This design was run with a modified .lib file in place of the original IHP SG13G2 PDK's. Gate delays, capacitances and power were changed (see the excerpt below), so these are not the results of the original IHP SG13G2. The PDK's .lef, .gds and wire RC files are unchanged.

===== config.mk =====
export PLATFORM = ihp-sg13g2
export DESIGN_NAME = jtag_tap_core
export DESIGN_NICKNAME = d
export VERILOG_FILES = /design/src/rtl/jtag_tap_core.sv
export SDC_FILE = /design/constraint.sdc
export NUM_CORES = 1
export LEC_CHECK = 0
export BUFFER_PORTS_ARGS = -buffer_cell sg13g2_buf_1
export CAP_MARGIN = 20
export CORE_MARGIN = 20
export CORE_UTILIZATION = 42
export CTS_CLUSTER_SIZE = 8
export DETAILED_ROUTE_END_ITERATION = 8
export LIB_FILES = /design/modified/sg13g2_stdcell_typ_1p20V_25C.lib
export PLACE_DENSITY = 0.67
export SYNTH_ARGS = -nofsm -noshare
export SYNTH_HDL_FRONTEND = slang
export SYNTH_SLANG_ARGS = --single-unit

===== constraint.sdc =====
create_clock -name TCK -period 1.2 [get_ports TCK]
set_input_delay 0.18 -clock TCK [delete_from_list [all_inputs] [get_ports TCK]]
set_output_delay 0.18 -clock TCK [all_outputs]
set_load 0.1 [all_outputs]

===== src/rtl/jtag_tap_core.sv =====
// IEEE 1149.1-style TAP controller with IR, BYPASS, optional IDCODE (macro TAP_IDCODE_EN) and one user DR.
// Latency: STATE/IR/USER_DR registered on posedge TCK; TDO is combinational from current state and shift regs.
// Backpressure: none; TMS/TDI are consumed on every TCK edge, USER_UPD is a one-cycle unacknowledged pulse.
module jtag_tap_core #(
  parameter int unsigned IR_W       = 4,
  parameter int unsigned DR_W       = 8,
  parameter logic [31:0] IDCODE_VAL = 32'h1234_5001
) (
  input  logic            TCK,
  input  logic            TRST_N,
  input  logic            TMS,
  input  logic            TDI,
  input  logic [DR_W-1:0] USER_CAP,
  output logic            TDO,
  output logic            TDO_EN,
  output logic [3:0]      STATE,
  output logic [IR_W-1:0] IR,
  output logic [DR_W-1:0] USER_DR,
  output logic            USER_UPD
);

  typedef enum logic [3:0] {
    TLR      = 4'h0,
    RTI      = 4'h1,
    SEL_DR   = 4'h2,
    CAP_DR   = 4'h3,
    SHIFT_DR = 4'h4,
    EXIT1_DR = 4'h5,
    PAUSE_DR = 4'h6,
    EXIT2_DR = 4'h7,
    UPD_DR   = 4'h8,
    SEL_IR   = 4'h9,
    CAP_IR   = 4'hA,
    SHIFT_IR = 4'hB,
    EXIT1_IR = 4'hC,
    PAUSE_IR = 4'hD,
    EXIT2_IR = 4'hE,
    UPD_IR   = 4'hF
  } tap_state_e;

  localparam logic [IR_W-1:0] OP_IDCODE = IR_W'(1);
  localparam logic [IR_W-1:0] OP_USER   = IR_W'(2);
`ifdef TAP_IDCODE_EN
  localparam logic [IR_W-1:0] RST_IR    = OP_IDCODE;
`else
  localparam logic [IR_W-1:0] RST_IR    = '1;
`endif

  // IDCODE bit 0 is the mandatory 1149.1 marker; an illegal value shows up as this named scope
  if (IDCODE_VAL[0] != 1'b1) begin : g_idcode_lsb_not_set
  end

  tap_state_e      state_q, state_d;
  logic [IR_W-1:0] ir_q, ir_d;
  logic [IR_W-1:0] ir_sr_q, ir_sr_d;
  logic            byp_q, byp_d;
  logic [DR_W-1:0] usr_sr_q, usr_sr_d;
  logic [DR_W-1:0] user_dr_q, user_dr_d;
  logic            user_upd_q, user_upd_d;
  logic [IR_W:0]   ir_shift_w;
  logic [DR_W:0]   usr_shift_w;
  logic            sel_usr;
  logic            sel_id;
  logic            id_tdo;

  assign sel_usr     = (ir_q == OP_USER);
  assign ir_shift_w  = {TDI, ir_sr_q};
  assign usr_shift_w = {TDI, usr_sr_q};

`ifdef TAP_IDCODE_EN
  logic [31:0] id_sr_q, id_sr_d;

  assign sel_id = (ir_q == OP_IDCODE);
  assign id_tdo = id_sr_q[0];

  // IDCODE shift register: capture constant, shift right with TDI at the MSB, otherwise hold
  always_comb begin
    id_sr_d = id_sr_q;
    if (sel_id) begin
      if (state_q == CAP_DR) begin
        id_sr_d = IDCODE_VAL;
      end else if (state_q == SHIFT_DR) begin
        id_sr_d = {TDI, id_sr_q[31:1]};
      end
    end
  end

  // IDCODE register flop
  always_ff @(posedge TCK or negedge TRST_N) begin
    if (!TRST_N) begin
      id_sr_q <= '0;
    end else begin
      id_sr_q <= id_sr_d;
    end
  end
`else
  assign sel_id = 1'b0;
  assign id_tdo = 1'b0;
`endif

  // Standard 1149.1 next-state function on TMS
  always_comb begin
    state_d = state_q;
    unique case (state_q)
      TLR:      state_d = TMS ? TLR      : RTI;
      RTI:      state_d = TMS ? SEL_DR   : RTI;
      SEL_DR:   state_d = TMS ? SEL_IR   : CAP_DR;
      CAP_DR:   state_d = TMS ? EXIT1_DR : SHIFT_DR;
      SHIFT_DR: state_d = TMS ? EXIT1_DR : SHIFT_DR;
      EXIT1_DR: state_d = TMS ? UPD_DR   : PAUSE_DR;
      PAUSE_DR: state_d = TMS ? EXIT2_DR : PAUSE_DR;
      EXIT2_DR: state_d = TMS ? UPD_DR   : SHIFT_DR;
      UPD_DR:   state_d = TMS ? SEL_DR   : RTI;
      SEL_IR:   state_d = TMS ? TLR      : CAP_IR;
      CAP_IR:   state_d = TMS ? EXIT1_IR : SHIFT_IR;
      SHIFT_IR: state_d = TMS ? EXIT1_IR : SHIFT_IR;
      EXIT1_IR: state_d = TMS ? UPD_IR   : PAUSE_IR;
      PAUSE_IR: state_d = TMS ? EXIT2_IR : PAUSE_IR;
      EXIT2_IR: state_d = TMS ? UPD_IR   : SHIFT_IR;
      UPD_IR:   state_d = TMS ? SEL_DR   : RTI;
      default:  state_d = TLR;
    endcase
  end

  // Per-state datapath actions; anything not named by the current state holds its value
  always_comb begin
    ir_d       = ir_q;
    ir_sr_d    = ir_sr_q;
    byp_d      = byp_q;
    usr_sr_d   = usr_sr_q;
    user_dr_d  = user_dr_q;
    user_upd_d = 1'b0;
    case (state_q)
      TLR:      ir_d    = RST_IR;
      CAP_IR:   ir_sr_d = IR_W'(2'b01);
      SHIFT_IR: ir_sr_d = ir_shift_w[IR_W:1];
      UPD_IR:   ir_d    = ir_sr_q;
      CAP_DR: begin
        if (sel_usr) begin
          usr_sr_d = USER_CAP;
        end else if (!sel_id) begin
          byp_d = 1'b0;
        end
      end
      SHIFT_DR: begin
        if (sel_usr) begin
          usr_sr_d = usr_shift_w[DR_W:1];
        end else if (!sel_id) begin
          byp_d = TDI;
        end
      end
      UPD_DR: begin
        if (sel_usr) begin
          user_dr_d  = usr_sr_q;
          user_upd_d = 1'b1;
        end
      end
      default: ;
    endcase
  end

  // TAP state machine and its registered outputs
  always_ff @(posedge TCK or negedge TRST_N) begin
    if (!TRST_N) begin
      state_q    <= TLR;
      ir_q       <= RST_IR;
      ir_sr_q    <= '0;
      byp_q      <= 1'b0;
      usr_sr_q   <= '0;
      user_dr_q  <= '0;
      user_upd_q <= 1'b0;
    end else begin
      state_q    <= state_d;
      ir_q       <= ir_d;
      ir_sr_q    <= ir_sr_d;
      byp_q      <= byp_d;
      usr_sr_q   <= usr_sr_d;
      user_dr_q  <= user_dr_d;
      user_upd_q <= user_upd_d;
    end
  end

  // Serial output mux: LSB of whichever register is currently shifting
  always_comb begin
    TDO = 1'b0;
    if (state_q == SHIFT_IR) begin
      TDO = ir_sr_q[0];
    end else if (state_q == SHIFT_DR) begin
      if (sel_usr) begin
        TDO = usr_sr_q[0];
      end else if (sel_id) begin
        TDO = id_tdo;
      end else begin
        TDO = byp_q;
      end
    end
  end

  assign TDO_EN   = (state_q == SHIFT_DR) || (state_q == SHIFT_IR);
  assign STATE    = state_q;
  assign IR       = ir_q;
  assign USER_DR  = user_dr_q;
  assign USER_UPD = user_upd_q;

endmodule


===== ihp-sg13g2_excerpts/config.mk =====
# Excerpt of ihp-sg13g2/config.mk
# A value set with ?= is a default, which the design's own settings replace.
export DONT_USE_CELLS += \
sg13g2_lgcp_1 \
sg13g2_sighold \
sg13g2_slgcp_1 \
sg13g2_dfrbp_2
export CORE_MARGIN ?= 17.5
export PLACE_DENSITY ?= 0.65
export MIN_ROUTING_LAYER    ?= Metal2
export MAX_ROUTING_LAYER    ?= Metal5

===== ihp-sg13g2_excerpts/tech.lef =====
# Excerpt of ihp-sg13g2/lef/sg13g2_tech.lef
LAYER Metal1
  TYPE ROUTING ;
  DIRECTION HORIZONTAL ;
  PITCH 0.42 ;
  WIDTH 0.16 ;
END Metal1
LAYER Metal2
  TYPE ROUTING ;
  DIRECTION VERTICAL ;
  PITCH 0.48 ;
  WIDTH 0.20 ;
END Metal2
LAYER Metal3
  TYPE ROUTING ;
  DIRECTION HORIZONTAL ;
  PITCH 0.42 ;
  WIDTH 0.20 ;
END Metal3
LAYER Metal4
  TYPE ROUTING ;
  DIRECTION VERTICAL ;
  PITCH 0.48 ;
  WIDTH 0.20 ;
END Metal4
LAYER Metal5
  TYPE ROUTING ;
  DIRECTION HORIZONTAL ;
  PITCH 0.42 ;
  WIDTH 0.20 ;
END Metal5
# Excerpt of ihp-sg13g2/lef/sg13g2_stdcell.lef
SITE CoreSite
  CLASS CORE ;
  SIZE 0.48 BY 3.78 ;
END CoreSite

===== ihp-sg13g2_excerpts/setRC.tcl =====
# Excerpt of ihp-sg13g2/setRC.tcl
# Resistance in kohm and capacitance in pF, per um of wire. Final timing uses extracted values instead.
set_layer_rc -layer Metal2 -resistance 2.53519E-03 -capacitance 1.69121E-04
set_layer_rc -layer Metal3 -resistance 1.54329E-03 -capacitance 1.82832E-04
set_layer_rc -layer Metal4 -resistance 6.31424E-04 -capacitance 1.66454E-04
set_layer_rc -layer Metal5 -resistance 6.84051E-04 -capacitance 8.57431E-05
set_wire_rc -signal -resistance 2.07259E-03 -capacitance 1.73072E-04
set_wire_rc -clock -resistance 2.48603E-03 -capacitance 1.44812E-04

===== ihp-sg13g2_excerpts/modified/cells.lib =====
/* Modified .lib (not the original IHP SG13G2 values) */
/* An excerpt, not the whole library; the values are the modified ones that the flow read. It holds,
   for a selection of cell families, the type with the most total area after synthesis (run 1). It
   also covers part of the worst setup path after synthesis (run 1). Some of that path's arcs have
   their delay table, with only the index points near the path's slews and loads. The other tables
   are samples, cut to their first index points. Other cells, attributes and tables are omitted. */
/* /design/modified/sg13g2_stdcell_typ_1p20V_25C.lib (modified) */
library (sg13g2_stdcell_typ_1p20V_25C) {
  delay_model : table_lookup;
  capacitive_load_unit (1,pf);
  leakage_power_unit : "1pW";
  time_unit : "1ns";
  voltage_unit : "1V";
  input_threshold_pct_fall : 50;
  input_threshold_pct_rise : 50;
  nom_voltage : 1.2;
  output_threshold_pct_fall : 50;
  output_threshold_pct_rise : 50;
  slew_lower_threshold_pct_fall : 20;
  slew_lower_threshold_pct_rise : 20;
  slew_upper_threshold_pct_fall : 80;
  slew_upper_threshold_pct_rise : 80;
  power_lut_template (POWER_7x7ds1) {
    variable_1 : input_transition_time;
    variable_2 : total_output_net_capacitance;
  }
  lu_table_template (TIMING_DELAY_7x7ds1) {
    variable_1 : input_net_transition;
    variable_2 : total_output_net_capacitance;
  }
  power_lut_template (passive_POWER_7x1ds1) {
    variable_1 : input_transition_time;
  }
  cell (sg13g2_a21oi_1) {
    area : 9.072;
    cell_leakage_power : 227.809;
    pin (Y) {
      direction : "output";
      function : "!((A1*A2)+B1)";
      timing () {
        related_pin : "A1";
        timing_sense : negative_unate;
        timing_type : combinational;
        cell_rise (TIMING_DELAY_7x7ds1) {
          index_1 ("0.0186, 0.0966");
          index_2 ("0.001, 0.0234, 0.039");
          values ( \
            "0.0600451, 0.22874, 0.343982", \
            "0.0929892, 0.270287, 0.386072" \
          );
        }
      }
    }
    pin (A1) {
      direction : "input";
      capacitance : 0.00373726;
      rise_capacitance : 0.00370254;
      fall_capacitance : 0.00377198;
    }
    pin (A2) {
      direction : "input";
      capacitance : 0.00378137;
      rise_capacitance : 0.00383882;
      fall_capacitance : 0.00372392;
    }
    pin (B1) {
      direction : "input";
      capacitance : 0.00356908;
      rise_capacitance : 0.00365651;
      fall_capacitance : 0.00348166;
    }
  }
  cell (sg13g2_and2_1) {
    area : 9.072;
    cell_leakage_power : 249.074;
    pin (X) {
      direction : "output";
      function : "(A*B)";
      timing () {
        related_pin : "A";
        timing_sense : positive_unate;
        timing_type : combinational;
        cell_rise (TIMING_DELAY_7x7ds1) {
          index_1 ("0.0186, 0.0966, 0.174");
          index_2 ("0.001, 0.0234, 0.039");
          values ( \
            "0.0643086, 0.13103, 0.173421", \
            "0.0955326, 0.163198, 0.205516", \
            "0.116023, 0.184489, 0.227027" \
          );
        }
      }
    }
    pin (A) {
      direction : "input";
      capacitance : 0.00264426;
      rise_capacitance : 0.00264614;
      fall_capacitance : 0.00264237;
    }
    pin (B) {
      direction : "input";
      capacitance : 0.00263756;
      rise_capacitance : 0.00269308;
      fall_capacitance : 0.00258205;
    }
  }
  cell (sg13g2_buf_1) {
    area : 7.2576;
    cell_leakage_power : 227.253;
    pin (X) {
      direction : "output";
      function : "A";
      timing () {
        related_pin : "A";
        timing_sense : positive_unate;
        timing_type : combinational;
        cell_rise (TIMING_DELAY_7x7ds1) {
          index_1 ("0.3294, 0.6408");
          index_2 ("0.001, 0.0234, 0.039, 0.0648");
          values ( \
            "0.110314, 0.168244, 0.204334, 0.263772", \
            "0.142806, 0.206677, 0.242457, 0.301819" \
          );
        }
      }
    }
    pin (A) {
      direction : "input";
      capacitance : 0.00255763;
      rise_capacitance : 0.00259078;
      fall_capacitance : 0.00252448;
    }
  }
  cell (sg13g2_dfrbpq_1) {
    area : 48.9888;
    cell_leakage_power : 694.302;
    pin (Q) {
      direction : "output";
      function : "IQ";
      timing () {
        related_pin : "CLK";
        timing_sense : non_unate;
        timing_type : rising_edge;
        cell_rise (TIMING_DELAY_7x7ds1) {
          index_1 ("0.0186, 0.0966, 0.174");
          index_2 ("0.108, 0.18");
          values ( \
            "0.351339, 0.504705", \
            "0.380586, 0.53405", \
            "0.400212, 0.553615" \
          );
        }
      }
    }
    pin (CLK) {
      direction : "input";
      capacitance : 0.00307434;
      rise_capacitance : 0.00329598;
      fall_capacitance : 0.00281577;
      internal_power () {
        rise_power (passive_POWER_7x1ds1) {
          index_1 ("0.0186, 0.0966, 0.174");
          values ( \
            "0.013698, 0.013219, 0.0132518" \
          );
        }
      }
    }
    pin (D) {
      direction : "input";
      capacitance : 0.00157578;
      rise_capacitance : 0.00156458;
      fall_capacitance : 0.00158699;
    }
    pin (RESET_B) {
      direction : "input";
      capacitance : 0.00564619;
      rise_capacitance : 0.00565721;
      fall_capacitance : 0.005637;
    }
    ff (IQ,IQN) {
      clear : "RESET_B'";
      clocked_on : "CLK";
      next_state : "D";
    }
  }
  cell (sg13g2_inv_1) {
    area : 5.4432;
    cell_leakage_power : 91.3546;
    pin (Y) {
      direction : "output";
      function : "!(A)";
      timing () {
        related_pin : "A";
        timing_sense : negative_unate;
        timing_type : combinational;
        cell_rise (TIMING_DELAY_7x7ds1) {
          index_1 ("0.0186, 0.0966, 0.174");
          index_2 ("0.001, 0.0234");
          values ( \
            "0.0234438, 0.0967825", \
            "0.0454101, 0.145212", \
            "0.0563836, 0.183574" \
          );
        }
      }
    }
    pin (A) {
      direction : "input";
      capacitance : 0.00361299;
      rise_capacitance : 0.00367819;
      fall_capacitance : 0.00354779;
    }
  }
  cell (sg13g2_mux2_1) {
    area : 18.144;
    cell_leakage_power : 399.069;
    pin (X) {
      direction : "output";
      function : "(!S*A0)+(S*A1)";
      timing () {
        related_pin : "A0";
        timing_sense : positive_unate;
        timing_type : combinational;
        cell_rise (TIMING_DELAY_7x7ds1) {
          index_1 ("0.0186, 0.0966");
          index_2 ("0.001, 0.0234");
          values ( \
            "0.093315, 0.176728", \
            "0.135262, 0.219067" \
          );
        }
      }
      internal_power () {
        related_pin : "S";
        rise_power (POWER_7x7ds1) {
          index_1 ("0.0186, 0.0966");
          index_2 ("0.001, 0.0234");
          values ( \
            "0.00953061, 0.00993024", \
            "0.0094347, 0.00981407" \
          );
        }
      }
    }
    pin (A0) {
      direction : "input";
      capacitance : 0.00269713;
      rise_capacitance : 0.00273832;
      fall_capacitance : 0.00265594;
    }
    pin (A1) {
      direction : "input";
      capacitance : 0.00279807;
      rise_capacitance : 0.00283909;
      fall_capacitance : 0.00275705;
    }
    pin (S) {
      direction : "input";
      capacitance : 0.0048988;
      rise_capacitance : 0.00494369;
      fall_capacitance : 0.00485391;
    }
  }
  cell (sg13g2_nand2_1) {
    area : 7.2576;
    cell_leakage_power : 147.055;
    pin (Y) {
      direction : "output";
      function : "!(A*B)";
    }
    pin (A) {
      direction : "input";
      capacitance : 0.00363627;
      rise_capacitance : 0.00368883;
      fall_capacitance : 0.00358372;
    }
    pin (B) {
      direction : "input";
      capacitance : 0.00375243;
      rise_capacitance : 0.003901;
      fall_capacitance : 0.00360385;
    }
  }
  cell (sg13g2_nand2b_1) {
    area : 9.072;
    pin (Y) {
      direction : "output";
      function : "!(!A_N*B)";
      timing () {
        related_pin : "B";
        timing_sense : negative_unate;
        timing_type : combinational;
        cell_fall (TIMING_DELAY_7x7ds1) {
          index_1 ("0.0966, 0.174");
          index_2 ("0.001, 0.0234, 0.039");
          values ( \
            "0.0562756, 0.154529, 0.214219", \
            "0.0693918, 0.182925, 0.245589" \
          );
        }
      }
    }
    pin (A_N) {
      direction : "input";
      capacitance : 0.00282515;
      rise_capacitance : 0.00286285;
      fall_capacitance : 0.00278745;
    }
    pin (B) {
      direction : "input";
      capacitance : 0.00381197;
      rise_capacitance : 0.00396107;
      fall_capacitance : 0.00366287;
    }
  }
  cell (sg13g2_nor2b_1) {
    area : 9.072;
    cell_leakage_power : 347.789;
    pin (Y) {
      direction : "output";
      function : "!(A+!B_N)";
      timing () {
        related_pin : "A";
        timing_sense : negative_unate;
        timing_type : combinational;
        cell_rise (TIMING_DELAY_7x7ds1) {
          index_1 ("0.0186, 0.0966, 0.174");
          index_2 ("0.001, 0.0234, 0.039");
          values ( \
            "0.0455654, 0.216834, 0.33315", \
            "0.0751478, 0.262334, 0.378799", \
            "0.091095, 0.305475, 0.423777" \
          );
        }
      }
    }
    pin (A) {
      direction : "input";
      capacitance : 0.00321583;
      rise_capacitance : 0.00329712;
      fall_capacitance : 0.00313454;
    }
    pin (B_N) {
      direction : "input";
      capacitance : 0.00249252;
      rise_capacitance : 0.00252574;
      fall_capacitance : 0.00245931;
    }
  }
  cell (sg13g2_o21ai_1) {
    area : 9.072;
    cell_leakage_power : 184.894;
    pin (Y) {
      direction : "output";
      function : "!((A1+A2)*B1)";
      timing () {
        related_pin : "A1";
        timing_sense : negative_unate;
        timing_type : combinational;
        cell_rise (TIMING_DELAY_7x7ds1) {
          index_1 ("0.0966, 0.174, 0.3294");
          index_2 ("0.0648, 0.108, 0.18");
          values ( \
            "0.49227, 0.762104, 1.21152", \
            "0.518057, 0.787887, 1.23771", \
            "0.570174, 0.840507, 1.29045" \
          );
        }
      }
      internal_power () {
        related_pin : "B1";
        rise_power (POWER_7x7ds1) {
          index_1 ("0.0186, 0.0966, 0.174");
          index_2 ("0.001, 0.0234, 0.039");
          values ( \
            "0.00258921, 0.00337439, 0.00336273", \
            "0.00235473, 0.00301353, 0.00307311", \
            "0.00258143, 0.00279237, 0.00300084" \
          );
        }
      }
    }
    pin (A1) {
      direction : "input";
      capacitance : 0.00414701;
      rise_capacitance : 0.00426094;
      fall_capacitance : 0.00403307;
    }
    pin (A2) {
      direction : "input";
      capacitance : 0.00410894;
      rise_capacitance : 0.00433887;
      fall_capacitance : 0.003879;
    }
    pin (B1) {
      direction : "input";
      capacitance : 0.00394784;
      rise_capacitance : 0.00405853;
      fall_capacitance : 0.00383716;
    }
  }
  cell (sg13g2_or2_1) {
    area : 9.072;
    cell_leakage_power : 229.79;
    pin (X) {
      direction : "output";
      function : "(A+B)";
      timing () {
        related_pin : "A";
        timing_sense : positive_unate;
        timing_type : combinational;
        cell_rise (TIMING_DELAY_7x7ds1) {
          index_1 ("0.0186, 0.0966, 0.174");
          index_2 ("0.001, 0.0234, 0.039");
          values ( \
            "0.0648217, 0.140692, 0.19064", \
            "0.10756, 0.184032, 0.234041", \
            "0.135122, 0.212594, 0.262555" \
          );
        }
      }
    }
    pin (A) {
      direction : "input";
      capacitance : 0.00308594;
      rise_capacitance : 0.00307413;
      fall_capacitance : 0.00309774;
    }
    pin (B) {
      direction : "input";
      capacitance : 0.0028714;
      rise_capacitance : 0.0029362;
      fall_capacitance : 0.00280659;
    }
  }
}

Results with the modified .lib:
== After elaboration in Yosys (flattened, before gate mapping) ==
Index checks and enable logic that the tools add are counted.

* Bits of input ports: 12
* Latch bits: 0
* Output and inout bits: 19
* Flip-flop bits (word level): 30
* Memory bits (read-only): 0
* Word-level logic and storage cells: 64
* Bits in writable memories: 0
* Memories: 0

* Div/mod/pow operators: 0
* Equality and inequality tests: 20
* Multiplexer cells: 26
* $lt $le $gt $ge: 0
* Bitwise operators: 0
* Shift-type cells: 0
* $add $sub $neg: 0
* Multipliers: 0
* Reduce and logical (&&, ||, !) cells: 11

{| class="wikitable"
|+ Operator list
! operator !! count
|-
| 4-bit one-hot mux with 12 select lines || 1
|-
| 4-bit == test, second input constant || 8
|-
| 4-bit by 3-bit == test with 1-bit output, second input constant || 4
|-
| 4-bit 2-to-1 mux || 4
|-
| 8-bit 2-to-1 mux || 2
|-
| 4-bit one-hot mux with 2 select lines || 2
|-
| 8-bit one-hot mux with 2 select lines || 1
|-
| 4-bit by 2-bit == test with 1-bit output, second input constant || 3
|-
| 1-bit 2-to-1 mux || 10
|-
| 2-bit inequality test, second input constant || 4
|-
| 2-bit 2-to-1 mux || 3
|-
| 3-bit 2-to-1 mux || 2
|-
| 3-bit AND reduction || 2
|-
| 2-bit nonzero test || 3
|-
| 4-bit by 1-bit == test with 1-bit output, second input constant || 1
|-
| 4-bit logical NOT || 1
|-
| 2-bit OR reduction || 2
|-
| 3-bit OR reduction || 1
|-
| 1-bit one-hot mux with 2 select lines || 1
|-
| 2-bit AND reduction || 1
|-
| 1-bit logical OR || 1
|}

== Logic depth before layout (Yosys ltp) ==
Gate-level depths: netlist (run 1).

* Depth in word-level cells: 4
* Mapped depth: 6
* Depth with buffers taken out: 4

== Worst setup path after synthesis (run 1) ==
OpenSTA, ideal clock, no wires.

* Kind: register -> output
* Start: register state_q[3], in the netlist STATE[3]
* End: output TDO_EN
* Buffers on the path: 1
* Setup slack: -0.407 ns
* Data required time: 1.020 ns
* Arrival time: 1.427 ns
* Stages on the path, launching flop included: 4
* Path through: dfrbpq_1 -> buf_1 -> nand2b_1 -> o21ai_1

* Cells in the longest elaborated chain, start to end: 2
* Elaborated cells on any way between the ends: 3
* Classes of those cells: eq/ne: 2; reduce/logical: 1

{| class="wikitable"
|+ Ends and longest elaborated chain
! element !! RTL line !! text
|-
| from (decl) || 53 || <nowiki>tap_state_e state_q, state_d;</nowiki>
|-
| from (signal assigned) || 173 || <nowiki>state_q <= state_d;</nowiki>
|-
| 4-bit by 3-bit == test with 1-bit output or 4-bit == test (tied branches) || 199 || <nowiki>assign TDO_EN = (state_q == SHIFT_DR) || (state_q == SHIFT_IR);</nowiki>
|-
| 1-bit logical OR (*) || 199 ||
|-
| to (decl) || 15 || <nowiki>output logic TDO_EN,</nowiki>
|}

Every way passes the cells marked *; elsewhere a longest branch is shown, timed or not.

== Final worst setup path (run 1) ==
* Start: register ir_q[1], in the netlist IR[1]
* End: output TDO

* Cells in the longest elaborated chain, start to end: 4

{| class="wikitable"
|+ Ends and longest elaborated chain
! element !! RTL line !! text
|-
| from (decl) || 54 || <nowiki>logic [IR_W-1:0] ir_q, ir_d;</nowiki>
|-
| from (signal assigned) || 174 || <nowiki>ir_q <= ir_d;</nowiki>
|-
| 4-bit by 2-bit == test with 1-bit output || 66 || <nowiki>assign sel_usr = (ir_q == OP_USER);</nowiki>
|-
| 1-bit 2-to-1 mux || 189 || <nowiki>if (sel_usr) begin</nowiki>
|-
| 1-bit 2-to-1 mux || 188 || <nowiki>end else if (state_q == SHIFT_DR) begin</nowiki>
|-
| 1-bit 2-to-1 mux || 186 || <nowiki>if (state_q == SHIFT_IR) begin</nowiki>
|-
| to (decl) || 14 || <nowiki>output logic TDO,</nowiki>
|}

Every way passes these cells.

== Use of the excerpt's cells after synthesis (run 1) ==
{| class="wikitable"
|+ Cells by type
! library cell !! count !! total area (µm²)
|-
| dfrbpq_1 || 30 || 1469.7
|-
| mux2_1 || 25 || 453.6
|-
| o21ai_1 || 12 || 108.9
|-
| a21oi_1 || 10 || 90.7
|-
| nand2_1 || 12 || 87.1
|-
| inv_1 || 10 || 54.4
|-
| nor2b_1 || 5 || 45.4
|-
| buf_1 || 6 || 43.5
|-
| and2_1 || 2 || 18.1
|-
| nand2b_1 || 2 || 18.1
|-
| or2_1 || 1 || 9.1
|-
| types not in the excerpt (11) || 25 || 288.4
|-
| all cells || 140 || 2687.1
|}

== Slew, load and delay along the worst setup path after synthesis (run 1) ==
OpenSTA, ideal clock, no wires.

* Kind: register -> output
* Clock arrival at the launching flip-flop: 0.0000 ns

{| class="wikitable"
|+ Arcs
! library cell !! timing arc !! edges !! input transition (ns) !! output load (pF) !! cell delay (ns)
|-
| dfrbpq_1 || CLK->Q || rise->rise || 0.0000 || 0.1092 || 0.3469
|-
| buf_1 || A->X || rise->rise || 0.3442 || 0.0381 || 0.2041
|-
| nand2b_1 || B->Y || rise->fall || 0.1365 || 0.0203 || 0.1543
|-
| o21ai_1 || A1->Y || fall->rise || 0.1254 || 0.1000 || 0.7217
|}

* Arrival time: 1.4270 ns
* Data required time: 1.0200 ns
* Setup slack: -0.4070 ns

Results with the modified .lib:
==> results.md, run 1 <==
* Max-fanout violation count at 0
* CTS tree: done
* Outcome: complete, no violations
* Post-synthesis mux area share at 0.176
* CTS Buf Count at 9
* Crit path from: IR[1]
* Worst Max-Slew Pin Slew at 0.356 ns
* CTS max path bufs at 2
* Crit. End Element: output pin
* Detail Route Antenna Nets at 0
* Starting density of the core at 0.446
* Critical R2R Launch: IR[1]
* CP max FO at 3
* Core area at 6020 µm²
* Tap Count at 0
* R2R depth at 6
* Combinational family with the most area after synthesis: multiplexers
* Die Ht at 120 µm
* Setup-failing EPs final at 0
* Gr usage total at 0.0526
* Final Max Tran Viols at 0
* Clk pin slew, worst setup/hold paths at 0.04 ns
* Hpwl dp at 3940 µm
* Min Hold Slack at 0.187 ns
* Hold Buf Count CTS at 0
* Wire per inst at 25.9 µm
* Setup Crit Path Kind: reg2out
* Max-cap violation count at 0
* First-pass GRT wire length at 7930 µm
* Die Area at 14,400 µm²
* Final net count at 204
* Setup TNS Final at 0 ns
* Vias/cell at 5.98
* Via count at 1,179
* GRT Residual Overflow at 0
* Mapped Area at 2690 µm²
* Syn-to-layout area delta at 20.6%
* Area share of and/or/nand/nor cells after synthesis at 0.117
* Filler cells at 333
* Vias in the first global route at 1,240
* Clock H-tree levels at 3
* Post-synthesis compound-gate area fraction at 0.119
* Synth area leader: dfrbpq_1
* LEAKAGE at 387 nW
* CTS Root Cell: buf_4
* Max Clk Rate at 0.842 GHz
* Die W at 120 µm
* # IOs at 31
* Synth Warn # at 1
* Clock Latency Late Sink at 0.18 ns
* Top cells by count, synth: dfrbpq_1 (30), mux2_1 (25), nand2_1 (12), o21ai_1 (12)
* CP startpoint kind: register
* Synth Register Bits at 30
* RePlAce Congestion at 0.485
* Worst reg-to-reg setup slack at 0.12 ns
* Crit path capture: TDO
* Ys flop type: dfrbpq_1
* Largest net degree at the start of global routing at 9
* Initial antenna violation count at 0
* Row count at 20
* Cells after Synth at 140
* WL final at 5110 µm
* Final hold violation count at 0
* Share of the yosys chip area belonging to registers at 0.547
* Data required, critical path at 1.02 ns
* Final antenna diode count at 0
* HP Class: in2reg
* Initial DRT Pass Iterations at 4
* Most frequent cell after synthesis: dfrbpq_1
* Post-synthesis xor/xnor area fraction at 0
* Pwr Density at 1320 nW/µm²
* RR Endpoint: USER_DR[5]
* IO Port Bufs at 30
* Relative slew slack at 0.858
* 1st-iter DRT viols at 56
* Count of different cell masters after synthesis at 22
* Clk_skew at 0.00498 ns
* RSZ-0062 raised after global routing: yes
* Yosys top cell area share at 0.547
* DRC at 0
* Post-Syn Area per Cell at 19.2 µm²
* Final Critical Period at 1.19 ns
* Tcrit/Tclk final at 0.990
* Sink Count at 30
* Share of post-route cells with drive strength above 1 at 0.157
* VDD IR max at 0.0127 V
* Worst hold start: TDI
* Top post-synthesis cells by area: dfrbpq_1 (55%), mux2_1 (17%), o21ai_1 (4.1%), a21oi_1 (3.4%), nand2_1 (3.2%)
* Synthesized net count at 152
* Worst EP arrival at 1.01 ns
==> power by group <==
group / internal (mW) / switching (mW)
Combinational: 0.516 / 0.855
Sequential: 1.97 / 0.122
Clock: 0.547 / 0.270
Total: 3.04 / 1.25
==> through the flow <==
step                power, mW  cells  instance area [µm²]  setup WS, ns  utilization
finish                   4.28    197                 3240        0.0125        0.538
global route             4.46    197                 3240       -0.0631        0.538
CTS                      4.30    196                 3230       -0.0246        0.536
detailed placement       3.47    179                 3040        0.0749        0.504
global placement         3.45    179                 3040         0.108        0.504
floorplan                3.17    140                 2740        -0.194            -
==> worst min-delay path by stage <==
stage | endpoint | slack (ns) | depth (start not counted)
finish | byp_q | 0.19 | 3
global route | byp_q | 0.20 | 3
detailed placement | IR[0] | 0.24 | 1
global placement | ir_sr_q[2] | 0.24 | 2
floorplan | ir_sr_q[1] | 0.22 | 2
CTS | byp_q | 0.19 | 3
==> timing repair <==
item                       CTS  global route
setup endpoints to repair    1             9
setup buffers                1             1
resized for setup            0             2
pin swaps                    1             3
==> cells by family (layout without fill, tap and decap cells) <==
kind of cell,Yosys count,count (layout)
and+or+nand+nor,36,36
DFF,30,30
AOI/OAI and AO/OA,31,31
buffers and inverters,17,74
muxes,26,26
==> critical path, stage by stage (launching register included) <==
cell      delay (ns)
dfrbpq_2        0.17
inv_8           0.03
nand4_1         0.13
mux2_2          0.22
a21o_2          0.19
buf_8           0.10
==> sequential cells by signal, indices dropped and copies added (netlist names) <==
name      cells
USER_DR       8
usr_sr_q      8
IR            4
STATE         4
ir_sr_q       4
USER_UPD      1
byp_q         1
==> cell usage in the layout, fill, tap and decap left out, drive strengths merged, types with 4 or more instances in the layout <==
master   n
buf     63
dfrbpq  30
mux2    26
o21ai   12
nand2   12
inv     11
a21oi   10
nor3     5
a221oi   5
nor2b    5
nor2     4
==> layout make-up <==
type	count	area, µm²	share of cell area
Multi-Input combinational cell	93	1120	0.346
Sequential cell	30	1480	0.457
Clock buffer	16	185	0.0571
Timing Repair Buffer	47	381	0.118
Inverter	11	72.6	0.0224
==> routing by layer <==
layer | track usage | wire (µm) | vias to the layer above
Metal3 | 0.0807 | 2260 | 16
Metal5 | 0 | 0 | -
Metal4 | 0 | 60 | 0
Metal2 | 0.137 | 2790 | 535
Metal1 | - | - | 628
(Power assumes the default switching activity.)
==> run 2: changes to the inputs <==
Settings changed: CTS_BUF_LIST from default to sg13g2_buf_8.
Results with the modified .lib:
==> results.md, run 2 (synthesis gave the netlist of run 1 again) <==
* Data required, critical path at 1.02 ns
* Most common cell after layout, fill and taps aside: buf_1
* Filler cells at 335
* Tap Count at 0
* Hold Buf Count CTS at 0
* Die W at 120 µm
* Family with the most delay on the worst path: multiplexers
* Detail Route Antenna Nets at 0
* Clock H-tree levels at 3
* GRT Residual Overflow at 0
* Vias/cell at 5.90
* WL Metal4 at 52 µm
* Via count at 1,157
* Hpwl dp at 3940 µm
* Final Critical Period at 1.15 ns
* DRC at 0
* Crit. End Element: output pin
* Worst EP arrival at 0.97 ns
* 1st-iter DRT viols at 62
* Placed cells at 179
* CTS max path bufs at 2
* Tcrit/Tclk final at 0.958
* Die Ht at 120 µm
* Final hold violation count at 0
* Final Max Tran Viols at 0
* CP startpoint kind: register
* Core area at 6020 µm²
* Pwr Density at 1420 nW/µm²
* Clock Latency Late Sink at 0.14 ns
* LEAKAGE at 381 nW
* Final core utilization at 0.548
* Post-Layout Cell Count at 196
* CP Cell Sequence: inv_8, nand4_1, mux2_2, a21o_2, buf_8
* Row count at 20
* Die Area at 14,400 µm²
* Final net count at 203
* Syn-to-layout area delta at 22.8%
* CTS Root Cell: buf_8
* CTS Buf Count at 9
* Max-cap violation count at 0
* RePlAce Congestion at 0.485
* Metal2 Track Usage GR at 0.132
* Multi-input logic area at 1120 µm²
* VDD IR max at 0.0143 V
* Gr usage total at 0.0510
* Routed length on Metal2 at 2730 µm
* Initial DRT Pass Iterations at 4
* IO Port Bufs at 30
* # IOs at 31
* GRT busiest layer: Metal2
* Setup Crit Path Kind: reg2out
* Largest net degree at the start of global routing at 9
* Vias in the first global route at 1,234
* Relative slew slack at 0.858
* Share of post-route cells with drive strength above 1 at 0.148
* WL final at 4970 µm
* Final antenna diode count at 0
* FF+latch area at 1480 µm²
* Worst Max-Slew Pin Slew at 0.356 ns
* GR Util Metal3 at 0.0789
* Initial antenna violation count at 0
* Max Clk Rate at 0.870 GHz
* Routed length on Metal3 at 2190 µm
* Setup-failing EPs final at 0
* First-pass GRT wire length at 7800 µm
* Sink Count at 30
* Slowest cell on crit path: mux2_2
* RSZ-0062 raised after global routing: yes
* Starting density of the core at 0.446
* CP Buf/Inv Count at 2
* Max-fanout violation count at 0
* Outcome: complete, no violations
* Clk_skew at 0.00332 ns
* CP max FO at 3
* Clk pin slew, worst setup/hold paths at 0.02 ns
* CTS tree: done
* HP Class: in2reg
* Wire per inst at 25.4 µm
* Most frequent cells in the layout: buf_1 (40), mux2_1 (25), dfrbpq_1 (24)
* Metal4 Resource Use GR at 0
* Slowest stage delay, CP at 0.22 ns
==> run 2: cell count changes in the layout (fill, tap and decap cells not counted) <==
cell / before / now
buf_1: 46 / 40
buf_2: 6 / 4
buf_4: 9 / 0
buf_8: 2 / 11
inv_1: 10 / 17
==> run 2: area by class of cell <==
cell class / count / share of cell area
Sequential cell: 30 / 0.449
Multi-Input combinational cell: 93 / 0.340
Timing Repair Buffer: 46 / 0.113
Clock buffer: 9 / 0.0644
Inverter: 11 / 0.0220
Clock inverter: 7 / 0.0116
==> run 2: timing repair <==
item	in CTS	in global routing
setup buffers	1	0
endpoints found under the setup margin	1	7
resized for setup	0	2
gates cloned	0	0
pin swaps	1	1
==> run 2: report_power, final <==
| part | internal [mW] | switching (mW) | total [mW] |
|---|---|---|---|
| sequential | 1.98 | 0.121 | 2.10 |
| clock | 0.879 | 0.329 | 1.21 |
| combinational | 0.508 | 0.853 | 1.36 |
| total | 3.36 | 1.30 | 4.67 |
==> run 2: worst paths after layout <==
check                      slack, ns  cells past startpoint       start          end
setup / recovery                0.05                      5       IR[1]          TDO
hold / removal                  0.24                      3         TDI        byp_q
setup reg to reg                0.09                      5    STATE[3]  usr_sr_q[1]
hold reg to reg                 0.25                      1  ir_sr_q[0]        IR[0]
max in group asynchronous       0.66                      2      TRST_N     STATE[3]
min in group asynchronous       0.28                      1      TRST_N        byp_q
==> run 2: layer usage <==
layer / vias to the layer above / part of all wire
Metal5: - / 0
Metal4: 0 / 0.010
Metal3: 17 / 0.44
Metal2: 513 / 0.55
Metal1: 627 / -
==> run 2: worst register-to-register path, delay by kind of cell, from the launching register on <==
family	cells	stage delay, ns
AO/OA/AOI/OAI	1	0.19
multiplexers	1	0.22
flip-flops	1	0.17
buffers and inverters	1	0.13
AND/OR/NAND/NOR	2	0.30
==> run 2: stage by stage <==
stage | hold slack, ns | cell area [µm²] | total power [mW] | setup WS, ns | setup TNS, ns
2_1_floorplan | 0.225 | 2740 | 3.17 | -0.194 | -2.09
3_3_place_gp | 0.238 | 3040 | 3.45 | 0.108 | 0
3_5_place_dp | 0.243 | 3040 | 3.47 | 0.0749 | 0
4_1_cts | 0.234 | 3290 | 4.69 | 0.0191 | 0
5_1_grt | 0.254 | 3300 | 4.84 | -0.0149 | -0.0149
6_report | 0.237 | 3300 | 4.67 | 0.0502 | 0
==> run 3: changes to the inputs <==
Settings changed: GPL_TIMING_DRIVEN from default to 0.
Results with the modified .lib:
==> results.md, run 3 (synthesis gave the netlist of run 1 again) <==
* Outcome: complete, no violations
* CTS tree: done
* Die Area at 14,400 µm²
* First-pass GRT wire length at 8290 µm
* Share of post-route cells with drive strength above 1 at 0.180
* Hold Path End: byp_q
* Setup TNS Final at 0 ns
* Clock H-tree levels at 3
* Clk_skew at 0.00313 ns
* Syn-to-layout area delta at 27.8%
* Die Ht at 120 µm
* RR Endpoint: usr_sr_q[1]
* Hold Buf Count CTS at 0
* Vias in the first global route at 1,334
* Combinational power share at 0.320
* Final net count at 213
* 1st-iter DRT viols at 76
* WL final at 5130 µm
* Final Max Tran Viols at 0
* IO Port Bufs at 30
* Most common cell after layout, fill and taps aside: buf_1
* Post-Layout Cell Count at 206
* Max Clk Rate at 0.851 GHz
* Crit. End Element: output pin
* RSZ-0062 raised after global routing: yes
* CTS max path bufs at 2
* R2R depth at 7
* Worst hold start: TDI
* HP Class: in2reg
* Setup Crit Path Kind: reg2out
* Largest net degree at the start of global routing at 9
* Routed length on Metal2 at 2710 µm
* CTS Root Cell: buf_8
* WL Metal4 at 133 µm
* Initial DRT Pass Iterations at 4
* Pwr Density at 1400 nW/µm²
* Clock Latency Late Sink at 0.14 ns
* Row count at 20
* Tcrit/Tclk final at 0.980
* Setup-failing EPs final at 0
* Relative slew slack at 0.857
* Vias/cell at 6.02
* Min Hold Slack at 0.235 ns
* Sw Pwr at 1.34 mW
* Gr usage total at 0.0546
* Initial antenna violation count at 0
* GRT Residual Overflow at 0
* Final design area excluding fillers at 3430 µm²
* Critical R2R Launch: STATE[0]
* DRC at 0
* Clk pin slew, worst setup/hold paths at 0.02 ns
* Worst EP arrival at 1.00 ns
* FF+latch area at 1480 µm²
* Tap Count at 0
* Switching Share at 0.278
* CTS Buf Count at 9
* Routed length on Metal3 at 2280 µm
* Worst reg-to-reg setup slack at 0.07 ns
* Final antenna diode count at 0
* Seq pwr share at 0.429
* Max-fanout violation count at 0
* Data required, critical path at 1.02 ns
* Max-cap violation count at 0
* Int Pwr at 3.48 mW
* CP startpoint kind: register
* DP Area at 3040 µm²
* Starting density of the core at 0.446
* Wire per inst at 24.9 µm
* Filler cells at 336
* Hpwl dp at 3930 µm
* Placed cells at 182
* Clock share of power at 0.251
* Die W at 120 µm
* Worst Max-Slew Pin Slew at 0.359 ns
* Design Power at 4.82 mW
* VDD IR max at 0.00830 V
* CP max FO at 3
* Core area at 6020 µm²
* RePlAce Congestion at 0.483
* Final hold violation count at 0
* Most frequent cells in the layout: buf_1 (44), dfrbpq_1 (25), mux2_1 (25)
* Detail Route Antenna Nets at 0
* Cells on Worst Hold Path at 3
* # IOs at 31
* LEAKAGE at 368 nW
* Via count at 1,241
* Final Critical Period at 1.18 ns
* Multi-input logic area at 1140 µm²
* Sink Count at 30
-- run 3: changes by cell type in the layout (fill, tap and decap cells not counted), moves of 2 or more --
cell,change
buf_2,+2
buf_1,+4
buf_8,+2
buf_4,+2
-- run 3: layer usage --
| metal | vias up | part of all wire | GRT usage |
|---|---|---|---|
| Metal1 | 645 | - | - |
| Metal2 | 562 | 0.53 | 0.138 |
| Metal3 | 34 | 0.44 | 0.0870 |
| Metal4 | 0 | 0.026 | 0.000336 |
| Metal5 | - | 0 | 0 |
-- run 3: worst max-delay path: stages (launching register included) --
cell,delay [ns]
dfrbpq_2,0.16
inv_8,0.03
nand4_1,0.10
buf_2,0.09
mux2_2,0.17
a21o_2,0.19
buf_8,0.10
-- run 3: area by class of cell --
| cell class | count | area share |
|---|---|---|
| buffer | 6 | 0.0185 |
| multi-input combinational | 93 | 0.331 |
| timing repair buffer | 50 | 0.126 |
| clock inverter | 7 | 0.0111 |
| clock buffer | 9 | 0.0618 |
| inverter | 11 | 0.0211 |
| sequential | 30 | 0.431 |
-- run 3: worst max path at each step --
| stage | start | to | cells past startpoint |
|---|---|---|---|
| floorplan | IR[1] | USER_DR[0] | 4 |
| global placement | IR[1] | USER_DR[7] | 4 |
| detailed placement | STATE[3] | TDO | 6 |
| CTS | STATE[1] | TDO | 6 |
| global route | IR[1] | TDO | 6 |
| finish | IR[1] | TDO | 6 |
-- run 3: power groups by stage --
stage	Combinational, mW	Sequential [mW]	Clock (mW)
after floorplan	0.906	2.27	0
after global placement	1.32	2.07	0
after detailed placement	1.40	2.08	0
after CTS	1.49	2.07	1.23
after global routing	1.65	2.08	1.28
final	1.54	2.07	1.21
-- run 3: metrics by stage --
stage | worst slack, ns | util
2_1_floorplan | -0.194 | -
3_3_place_gp | -0.408 | 0.490
3_5_place_dp | -0.171 | 0.505
4_1_cts | -0.0724 | 0.564
5_1_grt | -0.00693 | 0.570
6_report | 0.0244 | 0.570
-- run 3: repair_timing --
| item | in CTS | in global routing |
|---|---|---|
| setup buffers | 7 | 1 |
| pin swaps | 3 | 0 |
| resized for setup | 10 | 6 |
| setup endpoints to repair | 17 | 3 |
